--- config.mk ---
export PLATFORM = asap7
export DESIGN_NAME = mem_access_stage
export DESIGN_NICKNAME = d
export VERILOG_FILES = /design/src/rtl/mem_access_stage_pkg.sv /design/src/rtl/mem_access_stage_counter.sv /design/src/rtl/mem_access_stage.sv
export SDC_FILE = /design/constraint.sdc
export NUM_CORES = 1
export LEC_CHECK = 0
export BUFFER_PORTS_ARGS = -buffer_cell BUFx4_ASAP7_75t_R
export CAP_MARGIN = 20
export CORE_MARGIN = 1.5
export CORE_UTILIZATION = 54
export CORNER = TC
export CTS_BUF_LIST = BUFx16f_ASAP7_75t_R
export CTS_CLUSTER_SIZE = 20
export DETAILED_ROUTE_END_ITERATION = 6
export PLACE_DENSITY_LB_ADDON = 0.2
export SETUP_SLACK_MARGIN = 2.0
export SLEW_MARGIN = 5
export SYNTH_ARGS = -nofsm -noshare
export SYNTH_HDL_FRONTEND = slang
export SYNTH_SLANG_ARGS = --single-unit
export TNS_END_PERCENT = 100
--- constraint.sdc ---
# times in ps, capacitances in fF
create_clock -name clk -period 490 [get_ports clk]
set_input_delay 24.5 -clock clk [delete_from_list [all_inputs] [get_ports clk]]
set_output_delay 24.5 -clock clk [all_outputs]
set_load 1 [all_outputs]
--- src/rtl/mem_access_stage_pkg.sv ---
// mem_access_stage_pkg: shared MEM-stage control-bit indices and FSM state encoding
package mem_access_stage_pkg;
    localparam int MEMREAD  = 1;
    localparam int MEMWRITE = 0;
    localparam int REGWRITE = 1;
    localparam int MEMTOREG = 0;
    typedef enum logic {IDLE = 1'b0, BUSY = 1'b1} state_t;
endpackage

--- src/rtl/mem_access_stage_counter.sv ---
// mem_timeout_counter: counts BUSY cycles without ack, flags the last allowed cycle
// Ports: clk, reset (sync, active-high), clear (zero count), enable (increment),
//        terminal (count == TIMEOUT-1)
import mem_access_stage_pkg::*;
module mem_timeout_counter #(
    parameter int TIMEOUT = 255,
    parameter int CNT_W   = 8
) (
    input  logic clk,
    input  logic reset,
    input  logic clear,
    input  logic enable,
    output logic terminal
);
    logic [CNT_W-1:0] count;
    always_ff @(posedge clk) begin
        if (reset || clear) count <= '0;
        else if (enable) count <= count + 1'b1;
    end
    assign terminal = (count == CNT_W'(TIMEOUT - 1));
endmodule

--- src/rtl/mem_access_stage.sv ---
// mem_access_stage: MEM-stage load/store engine on a req/ack data bus with stall, fault and timeout
// Ports: EX/MEM inputs (M_control_in, WB_control_in, ALU_out_in, data_write_in, rw_in),
//        stall to upstream, registered dmem_req/we/addr/wdata bus outputs with dmem_ack/rdata,
//        registered MEM/WB outputs (WB_control_out, ALU_out_out, mem_data_out, rw_out), bus_error pulse
import mem_access_stage_pkg::*;
module mem_access_stage #(
    parameter int TIMEOUT = 255,
    parameter int CNT_W   = 8
) (
    input  logic        clk,
    input  logic        reset,
    input  logic [1:0]  M_control_in,
    input  logic [1:0]  WB_control_in,
    input  logic [31:0] ALU_out_in,
    input  logic [31:0] data_write_in,
    input  logic [4:0]  rw_in,
    output logic        stall,
    output logic        dmem_req,
    output logic        dmem_we,
    output logic [31:0] dmem_addr,
    output logic [31:0] dmem_wdata,
    input  logic        dmem_ack,
    input  logic [31:0] dmem_rdata,
    output logic [1:0]  WB_control_out,
    output logic [31:0] ALU_out_out,
    output logic [31:0] mem_data_out,
    output logic [4:0]  rw_out,
    output logic        bus_error
);
    state_t state, state_n;
    logic access, fault, start, ack, abort, terminal;
    assign access = |M_control_in;
    assign fault  = &M_control_in || (access && |ALU_out_in[1:0]);
    assign start  = (state == IDLE) && access && !fault;
    assign ack    = (state == BUSY) && dmem_ack;
    assign abort  = (state == BUSY) && !dmem_ack && terminal;
    // the abort cycle releases the pipeline so the bubbled instruction leaves with the error
    assign stall  = !reset && (start || ((state == BUSY) && !dmem_ack && !terminal));

    mem_timeout_counter #(.TIMEOUT(TIMEOUT), .CNT_W(CNT_W)) u_timeout (
        .clk      (clk),
        .reset    (reset),
        .clear    (state == IDLE),
        .enable   ((state == BUSY) && !dmem_ack),
        .terminal (terminal)
    );

    always_comb begin
        state_n = start ? BUSY : (ack || abort) ? IDLE : state;
    end

    always_ff @(posedge clk) begin
        if (reset) begin
            state          <= IDLE;
            dmem_req       <= 1'b0;
            dmem_we        <= 1'b0;
            dmem_addr      <= '0;
            dmem_wdata     <= '0;
            WB_control_out <= '0;
            ALU_out_out    <= '0;
            mem_data_out   <= '0;
            rw_out         <= '0;
            bus_error      <= 1'b0;
        end else begin
            state     <= state_n;
            bus_error <= ((state == IDLE) && fault) || abort;
            if (start) begin
                dmem_req   <= 1'b1;
                dmem_we    <= M_control_in[MEMWRITE];
                dmem_addr  <= {ALU_out_in[31:2], 2'b00};
                dmem_wdata <= data_write_in;
            end else if (ack || abort) begin
                dmem_req <= 1'b0;
            end
            // only a clean ALU op or a completed access commits; everything else is a bubble
            WB_control_out <= (((state == IDLE) && !access) || ack) ? WB_control_in : '0;
            if ((state == IDLE) || ack) begin
                ALU_out_out <= ALU_out_in;
                rw_out      <= rw_in;
            end
            mem_data_out <= (ack && !dmem_we) ? dmem_rdata : '0;
        end
    end
endmodule

==> flow_summary.yaml, run 1 <==
drt:
  num_vias: 5992
  routedWlPerCell_um: 2.00
  drc: 0
  routed_wl_um: 1920
  detail-route-antenna-nets: 0
  dr.pass1.iters: 3
  viasPerCell: 6.23
  drt_iter0_drc: 177
sta:
  hold_viol: 0
  fmax_mhz: 2580
  fin_crit_sh_pct: 79.0
  worst_pin_slew_ps: 326
  slew_violations: 30
  setup_violations: 0
  rsz0062_at_grt: "no"
  period_minus_slack_ps: 387
  max_slew_margin_pct: -1.77
  tns_ps: 0
  finalClockSkew_ps: 6.25
floorplan:
  core_um2: 144
  die_h_um: 15.2
  die_width_um: 15.2
  io-pin-count: 247
  start_util_pct: 55.6
  rows: 44
  die_area_um2: 231
clock_tree:
  cts.htree.levels: 4
  cts.path.max_buffers: 2
  cts_buffers: 17
  clkLatencyLatePin_ps: 60
  clkTransAtPathRegs_ps: 11
  cts_resized: 0
  cts_tree: "done"
  cts-root-buf: "BUFx16f"
  clkSinkCount: 144
status:
  outcome: "finished, violations left"
  failed_checks: "max-slew violations"
place:
  io_buffers: 244
  place.gp.congestion: 0.576
  dp_hpwl_um: 1420
  placed_cells: 895
logic_synthesis:
  syn_inst: 597
  syn_area_um2: 80.2
  async_flop_share_pct: 0
  synth-seq-cells: 144
  synth_seq_area_share_pct: 52.3
  syn_area_per_cell_um2: 0.134
  ys_warn_count: 1
  synth_cell_types: 29
  ys.flop_type: "DFFHQNx1"
setup_path:
  critPathKind: "register to output port"
  critical_path_arrival_ps: 363
  cp.required_ps: 466
  r2r-start: "state$_SDFFE_PP0P_"
  worst_setup_path_end_kind: "output port"
  r2r_end: "dmem_addr[8]$_SDFFE_PP0P_"
  r2r_setup_slack_ps: 148
  cp_max_fo: 40
  r2r_cells: 5
  cp-start-kind: "register"
flow_run:
  maxCapViolations: 0
pwr:
  p_leak_nw: 118
  design_power_total_w: 0.000923
  clock_power_share_pct: 45.8
  p_per_area_nw_per_um2: 8170
  p_int_w: 0.000720
  vdd_drop_max_mv: 3.18
  power.switching_w: 0.000203
  power_frac_comb_pct: 12.8
  swShare_pct: 22.0
  seq_power_share_pct: 41.3
grt:
  grt-ovfl-total: 0
  grt.total_usage_pct: 10.0
  grt_max_degree: 102
  grt_pass1_vias: 5852
  grt_pass1_wl_um: 2920
finish:
  final_common_cell: "BUFx4"
  area_growth_syn_to_layout_pct: 40.9
  n_antenna_cell: 0
  drive_above_1_share_pct: 57.0
  mostFrequentLayoutCells: "244 x BUFx4, 144 x DFFHQNx1, 140 x INVx1"
  final_cells: 962
  num-nets-final: 969
worst_hold_path:
  min_from: "reset"
  whs_endpoint: "state$_SDFFE_PP0P_"
  holdPathStages: 3
  hp-class: "input pin to register"
## power by group through the flow
stage | combinational (W) | sequential (W) | clock, W
3_5_place_dp | 0.000114 | 0.000390 | 0
2_1_floorplan | 0.0000619 | 0.000389 | 0
4_1_cts | 0.000119 | 0.000382 | 0.000426
3_3_place_gp | 0.000112 | 0.000389 | 0
5_1_grt | 0.000124 | 0.000382 | 0.000436
6_report | 0.000119 | 0.000382 | 0.000423
## logic make-up (layout without fill, tap and decap cells)
| family | count (synthesis) | after routing | share of synthesized area (%) |
|---|---|---|---|
| buf+inv | 178 | 454 | 13.3 |
| simple gates | 163 | 163 | 18.0 |
| flops | 144 | 144 | 52.3 |
| compound gates | 106 | 106 | 15.4 |
| xor+xnor | 4 | 4 | 0.818 |
| fa+ha+maj | 1 | 1 | 0.164 |
| other cells | 1 | 2 | 0.0545 |
## sequential cells by signal, summed over array words and instances (netlist names)
name,cells
dmem_we,1
mem_data_out,32
u_timeout.count,8
bus_error,1
WB_control_out,2
state,1
rw_out,5
ALU_out_out,32
dmem_wdata,32
dmem_addr,30
## cells in the mapped netlist, types with 5 or more instances
cell type / count / share of area, %
BUFx12f: 7 / 2.3
AND2x2: 36 / 3.9
OA211x2: 100 / 15
BUFx2: 23 / 2.1
AND3x1: 5 / 0.55
BUFx6f: 5 / 0.91
INVx1: 139 / 7.6
DFFHQNx1: 144 / 52
NOR2x1: 5 / 0.55
NAND2x1: 68 / 7.4
OR2x2: 39 / 4.3
## metrics by stage
step | instance area [um^2] | utilization (%) | setup slack, ps | hold slack, ps
CTS | 113 | 78.3 | 105 | 0.489
finish | 113 | 78.3 | 103 | 1.61
global placement | 104 | 71.8 | 165 | 48.3
global route | 113 | 78.3 | 86.3 | 1.84
floorplan | 80.3 | - | 246 | 19.2
detailed placement | 104 | 71.8 | 159 | 48.6
## how the worst max path moves through the flow
stage | start | end | slack, ps | depth (start not counted)
after floorplan | state$_SDFFE_PP0P_ | u_timeout.count[7]$_SDFFE_PP0P_ | 246 | 4
after global placement | state$_SDFFE_PP0P_ | dmem_addr[8]$_SDFFE_PP0P_ | 165 | 5
after detailed placement | state$_SDFFE_PP0P_ | dmem_addr[10]$_SDFFE_PP0P_ | 159 | 5
after CTS | state$_SDFFE_PP0P_ | stall | 105 | 5
after global routing | state$_SDFFE_PP0P_ | stall | 86 | 5
final | state$_SDFFE_PP0P_ | stall | 103 | 5
## per-layer routing
metal  GRT usage (%)  wire, um
M2              20.1       707
M3              19.0       843
M4              5.03       216
M5              5.23       153
M6                 0         0
M7                 0         0
## worst max-delay path, stage by stage, from the launching register on
cell and delay, ps:
DFFHQNx1 80, INVx5 15, OR3x2 89, BUFx6f 61
AOI21x1 18, BUFx4 27
## layout make-up
class                   count  area (um^2)
flip-flops and latches    144         42.0
fillers                   637         31.3
repair buffers            282         27.8
multi-input cells         274         27.5
inverters                 140         6.20
clock buffers              19         6.09
well taps                  88         2.57
clock inverters            13        0.802
tie cells                   2       0.0875
## timing repair
item,4_1_cts,5_1_grt
hold endpoints to repair,35,0
setup buffers,0,0
hold buffers,35,0
(Power assumes the default switching activity.)
==> run 2: changes to the inputs <==
CORE_UTILIZATION = 50   (was 54)
clock period = 373 ps   (was 490 ps; I/O delays follow)
==> run 2 against run 1 <==
Against the previous run:
- the run now ends clean
- non-clock buffer count grew 58
- clock skew is 1.3 ps lower
- first-iteration DRC count is 0.56% lower
- critical path depth is the same
- sequential power grew 31%
- sequential share of layout area fell by 1.4 points
- global-route usage is 0.51 points lower
==> flow_summary.yaml, run 2 (synthesized netlist as in run 1, its figures left out) <==
status:
  outcome: "completed"
finish:
  fillCellCount: 686
  area_growth_syn_to_layout_pct: 46.4
  drive_above_1_share_pct: 59.7
  final_cells: 1024
  top_regs: "ALU_out_out: 32 flops, dmem_wdata: 32 flops, mem_data_out: 32 flops"
  mostFrequentLayoutCells: "244 x BUFx4, 144 x DFFHQNx1, 140 x INVx1"
  n_antenna_cell: 0
  num-nets-final: 1027
  final_common_cell: "BUFx4"
drt:
  drt_iter0_drc: 176
  detail-route-antenna-nets: 0
  dr.pass1.iters: 4
  routedWlPerCell_um: 1.95
  routed_wl_um: 2000
  drc: 0
  num_vias: 6216
  viasPerCell: 6.07
sta:
  hold_viol: 0
  setup_violations: 0
  slew_violations: 0
  max_slew_margin_pct: 41.7
  period_minus_slack_ps: 322
  fmax_mhz: 3100
  rsz0062_at_grt: "no"
  whs_ps: 3.63
  setup_ws_ps: 50.5
  tns_ps: 0
  fin_crit_sh_pct: 86.5
  finalClockSkew_ps: 4.96
  worst_pin_slew_ps: 187
pwr:
  p_leak_nw: 122
  p_per_area_nw_per_um2: 10400
  vdd_drop_max_mv: 4.24
clock_tree:
  cts-root-buf: "BUFx16f"
  cts_buffers: 17
  cts_resized: 0
  cts.htree.levels: 4
  cts_setup_buffers: 0
  clkSinkCount: 144
  postCtsHoldBufs: 70
  cts.path.max_buffers: 2
  cts_tree: "done"
  clkLatencyLatePin_ps: 58
  clkTransAtPathRegs_ps: 10
floorplan:
  die_width_um: 15.7
  core_um2: 157
  die_area_um2: 245
  die_h_um: 15.7
  rows: 46
  io-pin-count: 247
  start_util_pct: 51.1
setup_path:
  worst_setup_path_end_kind: "output port"
  critPathKind: "register to output port"
  cp_max_fo: 5
  r2r_end: "dmem_addr[5]$_SDFFE_PP0P_"
  r2r_cells: 5
  cp.required_ps: 354
  cp-startpoint: "u_timeout.count[2]$_SDFFE_PP0P_"
  crit_chain: "OR4x1, OR5x1, NAND2x1, AOI21x1, BUFx4"
  r2r-start: "state$_SDFFE_PP0P_"
  cpPeakStageDelay_ps: 68
  r2r_setup_slack_ps: 78
  slowest_stage: "DFFHQNx1"
  cp-start-kind: "register"
  critical_path_arrival_ps: 304
place:
  placed_cells: 902
  dp_hpwl_um: 1460
  place_ws_ps: 94.6
  io_buffers: 244
  place.gp.congestion: 0.553
grt:
  grt_pass1_vias: 6057
  grt.total_usage_pct: 9.53
  grt_max_degree: 79
  grt-ovfl-total: 0
  grt_pass1_wl_um: 2990
worst_hold_path:
  whs_endpoint: "dmem_addr[31]$_SDFFE_PP0P_"
  min_from: "ALU_out_in[31]"
  hp-class: "input pin to register"
  holdPathStages: 2
flow_run:
  maxCapViolations: 0
run 2: metrics by stage:
step / instance area, um^2 / power [W] / util, %
global route: 117 / 0.00125 / 74.9
global placement: 104 / 0.000659 / 66.3
detailed placement: 104 / 0.000662 / 66.3
CTS: 116 / 0.00122 / 73.9
floorplan: 80.3 / 0.000592 / -
finish: 117 / 0.00122 / 74.9
run 2: worst max-delay path by stage:
stage / to / slack [ps]
after floorplan: u_timeout.count[7]$_SDFFE_PP0P_ / 129
after detailed placement: dmem_addr[9]$_SDFFE_PP0P_ / 95
after global placement: dmem_addr[12]$_SDFFE_PP0P_ / 98
final: stall / 51
after CTS: stall / 41
after global routing: stall / 33
run 2: cell type report:
cell class | instances | area (um^2) | share of cell area, %
multi-input combinational | 274 | 27.5 | 23.4
timing repair buffer | 340 | 32.1 | 27.3
tie | 2 | 0.0875 | 0.0745
inverter | 140 | 6.20 | 5.27
tap | 92 | 2.68 | 2.28
sequential | 144 | 42.0 | 35.7
clock buffer | 19 | 6.09 | 5.19
clock inverter | 13 | 0.802 | 0.683
run 2: layer usage:
metal | GRT usage, % | wire, um | up-vias
M7 | 0 | 0 | -
M1 | - | - | 2489
M3 | 17.8 | 899 | 436
M4 | 4.73 | 227 | 148
M6 | 0 | 0 | 0
M5 | 5.25 | 151 | 2
M2 | 19.2 | 718 | 3141
run 2: power by group:
group	total (W)	leakage [nW]	internal (W)	switching [W]
Sequential	0.000501	32.1	0.000489	0.0000121
Clock	0.000556	10.5	0.000356	0.000200
Combinational	0.000167	79.1	0.000108	0.0000585
Total	0.00122	122	0.000953	0.000271
run 2: worst max-delay path: cells and delay by family, from the launching register on:
family	cells	cell delay, ps
and+or+nand+nor	3	130
DFF	1	68
buffers and inverters	1	34
AOI/OAI and AO/OA	1	14
==> run 3: changes to the inputs <==
CORE_UTILIZATION = 55   (was 50)
CTS_BUF_LIST = BUFx8_ASAP7_75t_R   (was BUFx16f_ASAP7_75t_R)
clock period = 390 ps   (was 373 ps; I/O delays follow)
==> run 3 against run 2 <==
Against the previous run:
- clock-buffer cell count grew 3
- global-route usage is 1.5 points higher
- design area barely moved
- sequential share of layout area hardly changed
- total power down 18%
- clock power shrank 35%
- core utilization increased by 7.2 points
- first-iteration DRC count rose by 13%
- wire length grew 9.8%
- die area is 7.4% lower
- register-to-register slack improved by 13 ps
- critical endpoint unchanged
==> flow_summary.yaml, run 3 (synthesized netlist as in run 1, its figures left out) <==
worst_hold_path:
  holdPathStages: 3
  hp-class: "input pin to register"
  min_from: "dmem_rdata[20]"
sta:
  fmax_mhz: 2910
  finalClockSkew_ps: 3.53
  tns_ps: 0
  rsz0062_at_grt: "no"
  period_minus_slack_ps: 344
  worst_pin_slew_ps: 155
  slew_violations: 0
  setup_violations: 0
  fin_crit_sh_pct: 88.2
  max_slew_margin_pct: 51.7
  hold_viol: 0
grt:
  grt_pass1_vias: 6546
  grt.total_usage_pct: 11.1
  grt_pass1_wl_um: 3210
  grt_max_degree: 54
  grt-ovfl-total: 0
pwr:
  power.switching_w: 0.000234
  p_int_w: 0.000770
  swShare_pct: 23.3
  power_frac_comb_pct: 16.5
  p_leak_nw: 120
  vdd_drop_max_mv: 3.71
  p_per_area_nw_per_um2: 8560
  seq_power_share_pct: 47.4
  clock_power_share_pct: 36.1
clock_tree:
  cts_resized: 0
  postCtsHoldBufs: 99
  clkSinkCount: 144
  cts_setup_buffers: 0
  cts_tree: "done"
  cts.path.max_buffers: 2
  cts.htree.levels: 4
  clkLatencyLatePin_ps: 61
  cts-root-buf: "BUFx8"
  clkTransAtPathRegs_ps: 16
  cts_buffers: 17
drt:
  dr_wl_m3_um: 1060
  dr.pass1.iters: 4
  wl_m2_um: 718
  drt_iter0_drc: 199
  drc: 0
  detail-route-antenna-nets: 0
  dr_wl_m4_um: 256
  routed_wl_um: 2190
  viasPerCell: 6.23
  routedWlPerCell_um: 2.09
  num_vias: 6545
setup_path:
  crit_chain: "INVx5, OR3x2, BUFx6f, AOI21x1, BUFx4"
  worst_setup_path_end_kind: "output port"
  critPathKind: "register to output port"
  cp-startpoint: "state$_SDFFE_PP0P_"
  r2r-start: "state$_SDFFE_PP0P_"
  cp_max_fo: 26
  slowest_stage: "DFFHQNx1"
  cp.required_ps: 371
  r2r_cells: 5
  critical_path_arrival_ps: 324
  cpPeakStageDelay_ps: 81
  cp-start-kind: "register"
floorplan:
  die_width_um: 15.1
  rows: 44
  io-pin-count: 247
  die_h_um: 15.1
  core_um2: 143
  die_area_um2: 227
  start_util_pct: 56.1
finish:
  top_regs: "ALU_out_out: 32 flops, dmem_wdata: 32 flops, mem_data_out: 32 flops"
  num-nets-final: 1057
  final_cells: 1050
  final_common_cell: "BUFx4"
  drive_above_1_share_pct: 61.0
  mostFrequentLayoutCells: "244 x BUFx4, 144 x DFFHQNx1, 139 x INVx1"
  area_growth_syn_to_layout_pct: 46.3
  n_antenna_cell: 0
status:
  outcome: "completed"
place:
  placed_cells: 902
  io_buffers: 244
  place.gp.congestion: 0.572
  dp_hpwl_um: 1460
flow_run:
  maxCapViolations: 0
## run 3: changes by cell type in the layout (fill, tap and decap cells not counted)
cell,delta
BUFx16f,-19
BUFx2,+26
BUFx3,+2
BUFx6f,+2
BUFx8,+22
INVx1,-1
INVx2,-4
INVx3,-1
INVx4,+3
## run 3: power by group through the flow
stage / clock network (W) / logic, W / registers [W]
floorplan: 0 / 0.0000778 / 0.000488
CTS: 0.000362 / 0.000162 / 0.000476
global placement: 0 / 0.000142 / 0.000489
detailed placement: 0 / 0.000144 / 0.000490
global route: 0.000377 / 0.000173 / 0.000477
finish: 0.000362 / 0.000166 / 0.000476
## run 3: worst paths after layout
check,end,slack (ps)
min,mem_data_out[20]$_SDFF_PP0_,3
max reg2reg,dmem_wdata[22]$_SDFFE_PP0P_,92
min reg2reg,u_timeout.count[5]$_SDFFE_PP0P_,68
max,stall,46
## run 3: cell type report
type | count | area (um^2)
Clock buffer | 22 | 3.85
Timing Repair Buffer | 370 | 34.5
Tap cell | 88 | 2.57
Sequential cell | 144 | 42.0
Inverter | 140 | 6.20
Fill cell | 551 | 25.7
Clock inverter | 10 | 0.714
Tie cell | 2 | 0.0875
Multi-Input combinational cell | 274 | 27.5
## run 3: metal layers
| layer | GRT usage [%] | share of wire (%) | vias up |
|---|---|---|---|
| M4 | 5.32 | 12 | 160 |
| M7 | 0 | 0 | - |
| M1 | - | - | 2550 |
| M5 | 5.08 | 7.3 | 0 |
| M6 | 0 | 0 | 0 |
| M3 | 22.5 | 48 | 481 |
| M2 | 21.1 | 33 | 3354 |
## run 3: metrics by stage
step           util [%]  total power (W)  hold WS, ps  cell area (um^2)  setup WS (ps)
2_1_floorplan         -         0.000566         14.2              80.3            146
3_3_place_gp       73.0         0.000631         43.1               104           96.4
3_5_place_dp       73.0         0.000634         42.9               104           91.1
4_1_cts            81.2          0.00100       0.0363               116           46.3
5_1_grt            82.1          0.00103        0.293               117           34.2
6_report           82.1          0.00100         3.33               117           46.0
## run 3: worst max-delay path, delay by kind of cell, from the launching register on
kind	cells	cell delay [ps]
AOI/OAI and AO/OA	1	15
buffers and inverters	3	86
DFF	1	81
and+or+nand+nor	1	75
